<file path="src/rtl/multicycle_control_unit_if.sv">
// Control-unit boundary: instruction fields, flags and memory handshake in; datapath mux selects and enables out.
// master = control unit, slave = datapath/memory side.
interface multicycle_control_unit_if #(
  parameter int TIPO_W   = 2,
  parameter int OP_W     = 2,
  parameter int ALUCTL_W = 3,
  parameter int CNT_W    = 32
);
  logic [TIPO_W-1:0]   tipo;
  logic [OP_W-1:0]     op;
  logic                Inm;
  logic                zero;
  logic                mem_ready;
  logic                mem_req;
  logic                mem_write;
  logic                adr_src;
  logic                ir_write;
  logic                pc_write;
  logic                reg_write;
  logic [1:0]          imm_src;
  logic [1:0]          alu_src_a;
  logic [1:0]          alu_src_b;
  logic [1:0]          result_src;
  logic [ALUCTL_W-1:0] alu_control;
  logic                illegal;
  logic [3:0]          state_dbg;
  logic [CNT_W-1:0]    instr_count;

  modport master (
    input  tipo, op, Inm, zero, mem_ready,
    output mem_req, mem_write, adr_src, ir_write, pc_write, reg_write,
           imm_src, alu_src_a, alu_src_b, result_src, alu_control,
           illegal, state_dbg, instr_count
  );

  modport slave (
    output tipo, op, Inm, zero, mem_ready,
    input  mem_req, mem_write, adr_src, ir_write, pc_write, reg_write,
           imm_src, alu_src_a, alu_src_b, result_src, alu_control,
           illegal, state_dbg, instr_count
  );
endinterface

</file>
<file path="src/rtl/multicycle_control_unit.sv">
// Multicycle FSM controller sharing one memory port and ALU; CU_INSTR_COUNT_EN adds a retired-instruction counter.
// Latency 2..5 cycles per instruction; every mem_ready=0 cycle in FETCH/MEMRD/MEMWR holds the state one extra cycle.
module multicycle_control_unit #(
  parameter int TIPO_W   = 2,
  parameter int OP_W     = 2,
  parameter int ALUCTL_W = 3,
  parameter int CNT_W    = 32
) (
  input  logic                    clk,
  input  logic                    rst,
  multicycle_control_unit_if.master bus
);

  typedef enum logic [3:0] {
    FETCH  = 4'd0,
    DECODE = 4'd1,
    MEMADR = 4'd2,
    MEMRD  = 4'd3,
    MEMWB  = 4'd4,
    MEMWR  = 4'd5,
    EXEC_R = 4'd6,
    EXEC_I = 4'd7,
    ALUWB  = 4'd8,
    BRANCH = 4'd9
  } state_t;

  localparam logic [ALUCTL_W-1:0] ALU_ADD = ALUCTL_W'(0);
  localparam logic [ALUCTL_W-1:0] ALU_SUB = ALUCTL_W'(1);

  state_t state, nxt;

  always_ff @(posedge clk or posedge rst) begin
    if (rst) state <= FETCH;
    else     state <= nxt;
  end

  always_comb begin
    nxt = FETCH;
    case (state)
      FETCH:  nxt = bus.mem_ready ? DECODE : FETCH;
      DECODE: begin
        if (bus.tipo == TIPO_W'(0))      nxt = bus.Inm ? EXEC_I : EXEC_R;
        else if (bus.tipo == TIPO_W'(1)) nxt = MEMADR;
        else if (bus.tipo == TIPO_W'(2)) nxt = BRANCH;
        else                             nxt = FETCH;
      end
      MEMADR: nxt = bus.op[0] ? MEMRD : MEMWR;
      MEMRD:  nxt = bus.mem_ready ? MEMWB : MEMRD;
      MEMWR:  nxt = bus.mem_ready ? FETCH : MEMWR;
      EXEC_R: nxt = ALUWB;
      EXEC_I: nxt = ALUWB;
      default: nxt = FETCH;
    endcase
  end

  // Enables that commit architectural state are masked while reset is held,
  // since the async reset parks the FSM in FETCH where mem_ready could fire them.
  always_comb begin
    bus.mem_req     = 1'b0;
    bus.mem_write   = 1'b0;
    bus.adr_src     = 1'b0;
    bus.ir_write    = 1'b0;
    bus.pc_write    = 1'b0;
    bus.reg_write   = 1'b0;
    bus.imm_src     = 2'b00;
    bus.alu_src_a   = 2'b00;
    bus.alu_src_b   = 2'b00;
    bus.result_src  = 2'b00;
    bus.alu_control = ALU_ADD;
    bus.illegal     = 1'b0;
    case (state)
      FETCH: begin
        bus.mem_req    = 1'b1;
        bus.alu_src_b  = 2'b10;
        bus.result_src = 2'b10;
        bus.ir_write   = bus.mem_ready & ~rst;
        bus.pc_write   = bus.mem_ready & ~rst;
      end
      DECODE: begin
        bus.alu_src_a = 2'b01;
        bus.alu_src_b = 2'b01;
        bus.imm_src   = 2'b10;
        bus.illegal   = (bus.tipo == TIPO_W'(3));
      end
      MEMADR: begin
        bus.alu_src_a = 2'b10;
        bus.alu_src_b = 2'b01;
        bus.imm_src   = 2'b01;
      end
      MEMRD: begin
        bus.mem_req = 1'b1;
        bus.adr_src = 1'b1;
      end
      MEMWR: begin
        bus.mem_req   = 1'b1;
        bus.adr_src   = 1'b1;
        bus.mem_write = bus.mem_ready & ~rst;
      end
      MEMWB: begin
        bus.result_src = 2'b01;
        bus.reg_write  = ~rst;
      end
      EXEC_R: begin
        bus.alu_src_a   = 2'b10;
        bus.alu_control = ALUCTL_W'(bus.op);
      end
      EXEC_I: begin
        bus.alu_src_a   = 2'b10;
        bus.alu_src_b   = 2'b01;
        bus.alu_control = ALUCTL_W'(bus.op);
      end
      ALUWB: bus.reg_write = ~rst;
      BRANCH: begin
        bus.alu_src_a   = 2'b10;
        bus.alu_control = ALU_SUB;
        bus.pc_write    = ~rst & ((bus.op == OP_W'(0)) | ((bus.op == OP_W'(1)) & bus.zero));
      end
      default: ;
    endcase
  end

  assign bus.state_dbg = state;

`ifdef CU_INSTR_COUNT_EN
  logic             retire;
  logic [CNT_W-1:0] cnt;

  assign retire = (state == MEMWB) || (state == ALUWB) || (state == BRANCH) ||
                  ((state == MEMWR) && bus.mem_ready);

  always_ff @(posedge clk or posedge rst) begin
    if (rst)         cnt <= '0;
    else if (retire) cnt <= cnt + CNT_W'(1);
  end

  assign bus.instr_count = cnt;
`else
  assign bus.instr_count = '0;
`endif

endmodule
</file>
<file path="src/flat_wrapper.sv">
// flat-port wrapper written by rule: the top's interface ports become plain ports
module multicycle_control_unit_flat 
#(
  parameter int TIPO_W   = 2,
  parameter int OP_W     = 2,
  parameter int ALUCTL_W = 3,
  parameter int CNT_W    = 32
)
  (clk, rst, bus_tipo, bus_op, bus_Inm, bus_zero, bus_mem_ready, bus_mem_req, bus_mem_write, bus_adr_src, bus_ir_write, bus_pc_write, bus_reg_write, bus_imm_src, bus_alu_src_a, bus_alu_src_b, bus_result_src, bus_alu_control, bus_illegal, bus_state_dbg, bus_instr_count);
  multicycle_control_unit_if #(.TIPO_W(TIPO_W), .OP_W(OP_W), .ALUCTL_W(ALUCTL_W), .CNT_W(CNT_W)) bus_i ();
  input  logic clk;
  input  logic rst;
  input wire logic [$bits(bus_i.tipo)-1:0] bus_tipo;
  input wire logic [$bits(bus_i.op)-1:0] bus_op;
  input wire logic [$bits(bus_i.Inm)-1:0] bus_Inm;
  input wire logic [$bits(bus_i.zero)-1:0] bus_zero;
  input wire logic [$bits(bus_i.mem_ready)-1:0] bus_mem_ready;
  output wire logic [$bits(bus_i.mem_req)-1:0] bus_mem_req;
  output wire logic [$bits(bus_i.mem_write)-1:0] bus_mem_write;
  output wire logic [$bits(bus_i.adr_src)-1:0] bus_adr_src;
  output wire logic [$bits(bus_i.ir_write)-1:0] bus_ir_write;
  output wire logic [$bits(bus_i.pc_write)-1:0] bus_pc_write;
  output wire logic [$bits(bus_i.reg_write)-1:0] bus_reg_write;
  output wire logic [$bits(bus_i.imm_src)-1:0] bus_imm_src;
  output wire logic [$bits(bus_i.alu_src_a)-1:0] bus_alu_src_a;
  output wire logic [$bits(bus_i.alu_src_b)-1:0] bus_alu_src_b;
  output wire logic [$bits(bus_i.result_src)-1:0] bus_result_src;
  output wire logic [$bits(bus_i.alu_control)-1:0] bus_alu_control;
  output wire logic [$bits(bus_i.illegal)-1:0] bus_illegal;
  output wire logic [$bits(bus_i.state_dbg)-1:0] bus_state_dbg;
  output wire logic [$bits(bus_i.instr_count)-1:0] bus_instr_count;
  assign bus_i.tipo = bus_tipo;
  assign bus_i.op = bus_op;
  assign bus_i.Inm = bus_Inm;
  assign bus_i.zero = bus_zero;
  assign bus_i.mem_ready = bus_mem_ready;
  assign bus_mem_req = bus_i.mem_req;
  assign bus_mem_write = bus_i.mem_write;
  assign bus_adr_src = bus_i.adr_src;
  assign bus_ir_write = bus_i.ir_write;
  assign bus_pc_write = bus_i.pc_write;
  assign bus_reg_write = bus_i.reg_write;
  assign bus_imm_src = bus_i.imm_src;
  assign bus_alu_src_a = bus_i.alu_src_a;
  assign bus_alu_src_b = bus_i.alu_src_b;
  assign bus_result_src = bus_i.result_src;
  assign bus_alu_control = bus_i.alu_control;
  assign bus_illegal = bus_i.illegal;
  assign bus_state_dbg = bus_i.state_dbg;
  assign bus_instr_count = bus_i.instr_count;
  multicycle_control_unit #(.TIPO_W(TIPO_W), .OP_W(OP_W), .ALUCTL_W(ALUCTL_W), .CNT_W(CNT_W)) u_core (.clk(clk), .rst(rst), .bus(bus_i));
endmodule
</file>
<file path="config.mk">
export PLATFORM = ihp-sg13g2
export DESIGN_NAME = multicycle_control_unit_flat
export DESIGN_NICKNAME = d
export VERILOG_FILES = /design/src/rtl/multicycle_control_unit_if.sv /design/src/rtl/multicycle_control_unit.sv /design/src/flat_wrapper.sv
export SDC_FILE = /design/constraint.sdc
export NUM_CORES = 1
export LEC_CHECK = 0
export BUFFER_PORTS_ARGS = -buffer_cell sg13g2_buf_2
export CAP_MARGIN = 20
export CORE_AREA = 20 20 83 86
export DETAILED_ROUTE_END_ITERATION = 8
export DIE_AREA = 0 0 103 106
export GPL_TIMING_DRIVEN = 0
export PLACE_DENSITY_LB_ADDON = 0.12
export REMOVE_ABC_BUFFERS = 1
export SYNTH_ARGS = -nofsm -noshare
export SYNTH_HDL_FRONTEND = slang
export SYNTH_SLANG_ARGS = --single-unit
</file>
<file path="constraint.sdc">
create_clock -name clk -period 1.9 [get_ports clk]
set_input_delay 0.475 -clock clk [delete_from_list [all_inputs] [get_ports clk]]
set_output_delay 0.475 -clock clk [all_outputs]
set_load 0.01 [all_outputs]
</file>
==> results.toml, run 1 <==
[layout]
design_area_um2 = 1340
final_cell_count_no_fill = 135
antenna-diode-count = 0
syn_to_final_growth_pct = 27.8
drive_gt1_frac = 0.274
final_nets = 146
fill_cells = 269
largest_reg_flops = 4
final_cell_mix = "33 x tielo, 33 x buf_2, 8 x nor3_1, 8 x buf_1, 7 x o21ai_1"

[route]
wirelength_um = 3450
metal3_length_um = 1550
metal2_length_um = 1900
wl_metal4_um = 0
firstDrtPassIters = 3
drt_iter0_markers = 32
vias_per_cell = 4.49
ant_nets = 0
route.detailed.drc = 0
vias = 606
wl_per_cell_um = 25.6

[setup_path]
startpoint_type = "flop"
cp.arrival_ns = 1.31
end_kind = "output port"
crit_required_ns = 1.42
path_max_fanout = 8
critPathKind = "reg -> out"

[placement]
place_area_um2 = 1320
place_inst = 132
portBuffers = 29
gp_congestion = 0.569
hpwl_um = 3000

[timing]
slew_violations = 0
period_needed_ns = 1.79
tns_ns = 0
max_freq_mhz = 560
rsz0062_at_grt = "no"
finalSetupViolCount = 0
hold_slack_ns = 0.348
finalCritPeriodShare = 0.940
tightest_slew_ns = 0.179
hold_viol = 0
drv_fanout = 0
slew_headroom = 0.929
fin_worst_skew_ns = 0.000133

[worst_hold_path]
hold_path_class = "reg -> reg"

[yosys]
yosysWarnings = 1
seq_area_frac_synth = 0.186
yosysUniqueCellTypes = 25
synth_cells = 102
synth_compound_area_frac = 0.126
synthXorXnorAreaFrac = 0.0276
synthFlopType = "dfrbpq_1"
synthMuxAreaShare = 0
ys_ff_latch = 4
avgSynthCellArea_um2 = 10.3
yosys.area_share.simple = 0.348
synth_comb_area_leader = "simple AND/OR/NAND/NOR gates"
syn_area_um2 = 1050

[floorplan]
rows = 16
core-area_um2 = 3770
io_pins = 63
die_h_um = 106
die-area_um2 = 10900
tap_cells = 0
initial_core_util = 0.279
die_w_um = 103

[power_and_ir_drop]
p_per_area_nw_per_um2 = 610
leakagePower_nw = 153
vdd_drop_max_uv = 3300

[clocking]
cts_resized = 0
cts_tree = "built"
cts_sinks = 4
clockRootBuffer = "buf_2"
cts_setup_buffers = 0
htreeDepth = 1
cts_buffers = 3
clk_latency_ns = 0.14
hold_buffers = 0
path_clk_slew_ns = 0.03
cts.path.max_buffers = 2

[global_routing]
grt-ovfl-total = 0
grt_pass1_vias = 676
grt_max_degree = 9
grt_pass1_wl_um = 4970
grt_use_total = 0.0445
antenna_found_initial = 0

[run]
max_cap_violations = 0

[run_status]
status = "finished, final reports clean"
==> power by group <==
group	switching [mW]	total (mW)	internal (mW)
clock	0.0210	0.0519	0.0308
sequential	0.0112	0.178	0.167
combinational	0.345	0.590	0.245
total	0.377	0.820	0.443
==> final cells by class <==
class                   instances  area (um^2)  area share
clock buffers                   3         27.2      0.0202
inverters                       4         23.6      0.0175
multi-input cells              53          528       0.393
flip-flops and latches          4          196       0.146
tie cells                      33          240       0.178
repair buffers                 38          330       0.246
==> Yosys cell counts (2+ instances only) <==
| library cell | count | area share |
|---|---|---|
| a21oi_1 | 5 | 0.043 |
| buf_1 | 36 | 0.25 |
| buf_2 | 4 | 0.034 |
| dfrbpq_1 | 4 | 0.19 |
| inv_1 | 3 | 0.016 |
| nand2_1 | 4 | 0.028 |
| nand2b_1 | 4 | 0.034 |
| nand3b_1 | 2 | 0.024 |
| nor2_1 | 5 | 0.034 |
| nor2b_1 | 3 | 0.026 |
| nor3_1 | 8 | 0.069 |
| nor4_2 | 2 | 0.041 |
| o21ai_1 | 7 | 0.060 |
| or2_1 | 3 | 0.026 |
| xnor2_1 | 2 | 0.028 |
==> final timing paths <==
check                      depth (start not counted)                 endpoint  slack, ns                    start
max                                                7             bus_pc_write       0.11  u_core.bus.state_dbg[0]
min                                                2  u_core.bus.state_dbg[1]       0.35  u_core.bus.state_dbg[0]
max reg2reg                                        6  u_core.bus.state_dbg[0]       0.89  u_core.bus.state_dbg[1]
min reg2reg                                        2  u_core.bus.state_dbg[1]       0.35  u_core.bus.state_dbg[0]
max in group asynchronous                          2  u_core.bus.state_dbg[0]       1.22                      rst
min in group asynchronous                          2  u_core.bus.state_dbg[2]       0.66                      rst
==> kinds of logic (layout without fill, tap and decap cells) <==
family | after synthesis | count (layout)
compound gates | 14 | 14
xor+xnor | 2 | 2
other cells | 1 | 33
flops | 4 | 4
simple gates | 37 | 37
buf+inv | 44 | 45
==> critical path: stages (launching register included) <==
cell and delay (ns):
dfrbpq_1 0.21, buf_1 0.18, buf_2 0.16, nor2b_2 0.13, nand3_1 0.17, nor4_2 0.15
or2_1 0.10, buf_2 0.08
==> stage by stage <==
step | setup slack [ns] | power (mW) | util
after detailed placement | 0.212 | 0.771 | 0.349
after global routing | 0.00596 | 0.895 | 0.356
after CTS | 0.0486 | 0.825 | 0.356
after floorplan | 0.490 | 0.503 | -
after global placement | 0.325 | 0.732 | 0.331
final | 0.114 | 0.820 | 0.356
==> routing by layer <==
| metal | up-vias | global-route usage | share of wire |
|---|---|---|---|
| Metal5 | - | 0 | 0 |
| Metal4 | 0 | 0 | 0 |
| Metal3 | 0 | 0.0688 | 0.45 |
| Metal2 | 269 | 0.116 | 0.55 |
| Metal1 | 337 | - | - |
Power figures use the tool's default switching activity.
==> inputs of run 2 (changes only) <==
--- a/config.mk
+++ b/config.mk
@@ -5,11 +5,11 @@
 export SDC_FILE = /design/constraint.sdc
 export NUM_CORES = 1
 export LEC_CHECK = 0
-export BUFFER_PORTS_ARGS = -buffer_cell sg13g2_buf_2
+export BUFFER_PORTS_ARGS = -buffer_cell sg13g2_buf_4
 export CAP_MARGIN = 20
-export CORE_AREA = 20 20 83 86
+export CORE_AREA = 22 22 85 88
 export DETAILED_ROUTE_END_ITERATION = 8
-export DIE_AREA = 0 0 103 106
+export DIE_AREA = 0 0 107 110
 export GPL_TIMING_DRIVEN = 0
 export PLACE_DENSITY_LB_ADDON = 0.12
 export REMOVE_ABC_BUFFERS = 1
==> run 2 against run 1 <==
Hold slack better by 0.096 ns; sequential cell count unchanged; wire length is 1.9% higher; cell area rose by 12%; combinational power is 18% higher; core utilization rose by 1.6 points; non-clock buffer count is the same; die area rose by 7.8%; critical endpoint unchanged.
==> results.toml, run 2 (same netlist as run 1, synthesis figures left out) <==
[floorplan]
die_h_um = 110
rows = 17
die-area_um2 = 11800
core-area_um2 = 4040
die_w_um = 107
tap_cells = 0
io_pins = 63
initial_core_util = 0.260

[route]
metal2_length_um = 1890
ant_nets = 0
wl_metal4_um = 12
vias_per_cell = 4.68
vias = 632
wl_per_cell_um = 26.1
firstDrtPassIters = 3
wirelength_um = 3520
route.detailed.drc = 0
drt_iter0_markers = 25
metal3_length_um = 1620

[setup_path]
path_max_fanout = 8
startpoint_type = "flop"
end_kind = "output port"
crit_required_ns = 1.42
critPathKind = "reg -> out"
cp.arrival_ns = 1.25

[power_and_ir_drop]
pwr-share-comb = 0.751
fin_total_pwr_uw = 924
seqPwrFrac = 0.194
p_per_area_nw_per_um2 = 614
p_sw_uw = 388
switching_share = 0.420
leakagePower_nw = 164
p_int_uw = 535
clockPowerShare = 0.055
vdd_drop_max_uv = 1930

[global_routing]
grt-ovfl-total = 0
grt_max_degree = 9
grt_use_total = 0.0415
grt_pass1_vias = 698
grt_pass1_wl_um = 5090
antenna_found_initial = 0

[clocking]
clockRootBuffer = "buf_2"
cts_buffers = 3
path_clk_slew_ns = 0.03
cts_tree = "built"
htreeDepth = 1
hold_buffers = 0
clk_latency_ns = 0.13
cts_sinks = 4
cts.path.max_buffers = 2

[timing]
slew_headroom = 0.929
drv_fanout = 0
fin_worst_skew_ns = 0.00197
slew_violations = 0
tns_ns = 0
setup_ws_ns = 0.176
finalSetupViolCount = 0
max_freq_mhz = 580
rsz0062_at_grt = "no"
period_needed_ns = 1.72
finalCritPeriodShare = 0.907
tightest_slew_ns = 0.178
hold_viol = 0

[placement]
portBuffers = 29
place_area_um2 = 1470
hpwl_um = 3150
dp_slack_ns = 0.185
gp_congestion = 0.556

[layout]
syn_to_final_growth_pct = 42.9
design_area_um2 = 1500
final_nets = 146
final_cell_mix = "33 x tielo, 29 x buf_4, 8 x nor3_1"
fin_util = 0.372
antenna-diode-count = 0
final_common_cell = "tielo"
drive_gt1_frac = 0.281
largest_reg_flops = 4

[run]
max_cap_violations = 0

[worst_hold_path]
hold_path_class = "reg -> reg"

[run_status]
status = "finished, final reports clean"
run 2: changes by cell type in the layout (fill, tap and decap cells not counted):
cell   delta
buf_1     -1
buf_4    +29
buf_2    -28
run 2: what timing repair did:
item	in CTS	in global routing
setup endpoints to repair	0	1
setup buffers	0	0
resized for setup	0	2
run 2: stage by stage:
stage                     cells  hold slack [ns]
final                       135            0.444
after floorplan              94            0.365
after global placement      123            0.412
after detailed placement    132            0.445
after global routing        135            0.494
after CTS                   135            0.452
run 2: worst max-delay path, stage by stage (launching register included):
cell and delay, ns:
dfrbpq_1 0.20, buf_2 0.14, buf_2 0.14, nor2b_2 0.13
nand3_1 0.16, nor4_2 0.14, or2_1 0.10, buf_4 0.09
run 2: metal layers:
layer   vias to the layer above  share of wire  global-route usage
Metal5                        -              0                   0
Metal4                        0         0.0034                   0
Metal3                        4           0.46              0.0662
Metal2                      291           0.54               0.104
Metal1                      337              -                   -
run 2: power by group through the flow:
stage	Clock (mW)	Sequential (mW)	Combinational (mW)
4_1_cts	0.0505	0.181	0.698
3_3_place_gp	0	0.266	0.569
6_report	0.0505	0.180	0.694
5_1_grt	0.0548	0.183	0.759
3_5_place_dp	0	0.182	0.695
2_1_floorplan	0	0.242	0.261
run 2: final cells by class:
cell class | count | area, um^2
clock buffer | 3 | 27.2
fill | 280 | 2540
inverter | 4 | 23.6
multi-input combinational | 53 | 528
sequential | 4 | 196
tie | 33 | 240
timing repair buffer | 38 | 490
run 2: worst paths after layout:
| check | startpoint | end | slack (ns) | depth (start not counted) |
|---|---|---|---|---|
| max in group asynchronous | rst | u_core.bus.state_dbg[0] | 1.23 | 2 |
| worst max register to register | u_core.bus.state_dbg[1] | u_core.bus.state_dbg[0] | 0.88 | 6 |
| worst max-delay path | u_core.bus.state_dbg[0] | bus_pc_write | 0.18 | 7 |
| worst min-delay path | u_core.bus.state_dbg[1] | u_core.bus.state_dbg[3] | 0.44 | 3 |
| min in group asynchronous | rst | u_core.bus.state_dbg[3] | 0.65 | 2 |
| worst min register to register | u_core.bus.state_dbg[1] | u_core.bus.state_dbg[3] | 0.44 | 3 |
==> inputs of run 3 (changes only) <==
--- a/config.mk
+++ b/config.mk
@@ -7,9 +7,9 @@
 export LEC_CHECK = 0
 export BUFFER_PORTS_ARGS = -buffer_cell sg13g2_buf_4
 export CAP_MARGIN = 20
-export CORE_AREA = 22 22 85 88
+export CORE_AREA = 18 18 81 84
 export DETAILED_ROUTE_END_ITERATION = 8
-export DIE_AREA = 0 0 107 110
+export DIE_AREA = 0 0 99 102
 export GPL_TIMING_DRIVEN = 0
 export PLACE_DENSITY_LB_ADDON = 0.12
 export REMOVE_ABC_BUFFERS = 1
==> run 3 against run 2 <==
First-iteration DRC count grew 130%; sequential cell count is the same; die area shrank 14%; critical path type unchanged.
==> results.toml, run 3 (same netlist as run 1, synthesis figures left out) <==
[setup_path]
path_max_fanout = 8
startpoint_type = "flop"
crit_family = "simple AND/OR/NAND/NOR gates"
crit_path_frequent_cell = "buf_2"
cp_slowest_cell = "dfrbpq_1"
worstReg2RegStart = "u_core.bus.state_dbg[1]"
crit_required_ns = 1.42
cp.arrival_ns = 1.24
end_kind = "output port"
path_cells = "buf_2, buf_2, nor2b_2, nand3_1, nor4_2, or2_1, buf_4"
cp-startpoint = "u_core.bus.state_dbg[0]"
critPathKind = "reg -> out"
critPathMaxStageDelay_ns = 0.20
critPathBufInv = 3

[timing]
period_needed_ns = 1.71
fin_worst_skew_ns = 0.00104
slew_headroom = 0.927
tns_ns = 0
drv_fanout = 0
slew_violations = 0
finalCritPeriodShare = 0.900
tightest_slew_ns = 0.184
hold_viol = 0
rsz0062_at_grt = "no"
max_freq_mhz = 585
finalSetupViolCount = 0

[floorplan]
io_pins = 63
initial_core_util = 0.262
die_w_um = 99
rows = 17
core-area_um2 = 4010
die-area_um2 = 10100
die_h_um = 102
tap_cells = 0

[clocking]
cts_resized = 0
clockRootBuffer = "buf_2"
path_clk_slew_ns = 0.03
cts_setup_buffers = 0
cts_tree = "built"
clk_latency_ns = 0.13
cts_sinks = 4
cts.path.max_buffers = 2
hold_buffers = 0
htreeDepth = 1
cts_buffers = 3

[layout]
antenna-diode-count = 0
drive_gt1_frac = 0.281
seqCellArea_um2 = 196
fill_cells = 288
final_nets = 146
fin_util = 0.375
syn_to_final_growth_pct = 42.9
largest_reg_flops = 4
final_common_cell = "tielo"
multiInputGateArea_um2 = 528
final_cell_mix = "33 x tielo, 29 x buf_4, 8 x nor3_1"

[placement]
portBuffers = 29
hpwl_um = 2910
gp_congestion = 0.528

[power_and_ir_drop]
p_int_uw = 535
switching_share = 0.417
leakagePower_nw = 160
p_sw_uw = 383
pwr-share-comb = 0.753
vdd_drop_max_uv = 3870
clockPowerShare = 0.054
seqPwrFrac = 0.193
p_per_area_nw_per_um2 = 610
fin_total_pwr_uw = 918

[global_routing]
grt_use_total = 0.0470
grt_pass1_wl_um = 5050
grt_max_degree = 9
antenna_found_initial = 0
grt-ovfl-total = 0
grt_pass1_vias = 674

[run_status]
status = "finished, final reports clean"

[worst_hold_path]
hold_path_class = "reg -> reg"
holdCritStartpoint = "u_core.bus.state_dbg[0]"

[route]
vias_per_cell = 4.47
highest_layer = "Metal4"
wirelength_um = 3300
drt_iter0_markers = 57
vias = 603
ant_nets = 0
metal2_length_um = 1790
wl_metal4_um = 23
wl_per_cell_um = 24.4
metal3_length_um = 1480
route.detailed.drc = 0
firstDrtPassIters = 3

[run]
max_cap_violations = 0
## run 3: cell counts in the layout (fill, tap and decap cells not counted)
No cell type changed its count.
## run 3: metrics by stage
step                setup slack, ns  hold WS [ns]  cell area [um^2]  instances
floorplan                     0.490         0.365               987         94
global placement              0.316         0.414              1410        123
detailed placement            0.207         0.338              1470        132
CTS                          0.0493         0.347              1500        135
global route                 0.0507         0.396              1500        135
finish                        0.190         0.347              1500        135
## run 3: tightest hold or removal path, stage by stage (launching register included)
cell,delay [ns]
dfrbpq_1,0.19
o21ai_1,0.05
a21oi_1,0.07
## run 3: power by group through the flow
stage | logic [mW] | clock network, mW | registers (mW)
floorplan | 0.261 | 0 | 0.242
global placement | 0.565 | 0 | 0.264
detailed placement | 0.692 | 0 | 0.179
CTS | 0.695 | 0.0518 | 0.178
global route | 0.769 | 0.0619 | 0.180
finish | 0.692 | 0.0496 | 0.177
## run 3: final cells by class
| type | count | share of cell area |
|---|---|---|
| Multi-Input combinational cell | 53 | 0.351 |
| Timing Repair Buffer | 38 | 0.326 |
| Tie cell | 33 | 0.159 |
| Sequential cell | 4 | 0.130 |
| Clock buffer | 3 | 0.0181 |
| Inverter | 4 | 0.0157 |
## run 3: path summary, 6_finish.rpt
kind                                                 to  slack, ns  cells past startpoint
min in group asynchronous       u_core.bus.state_dbg[1]       0.65                      2
worst max register to register  u_core.bus.state_dbg[0]       0.89                      6
worst min register to register  u_core.bus.state_dbg[1]       0.35                      2
worst max-delay path                       bus_pc_write       0.19                      7
worst min-delay path            u_core.bus.state_dbg[1]       0.35                      2
max in group asynchronous       u_core.bus.state_dbg[2]       1.23                      2
## run 3: routing by layer
| layer | GRT usage | vias up |
|---|---|---|
| Metal5 | 0 | - |
| Metal3 | 0.0758 | 4 |
| Metal1 | - | 336 |
| Metal2 | 0.116 | 263 |
| Metal4 | 0 | 0 |
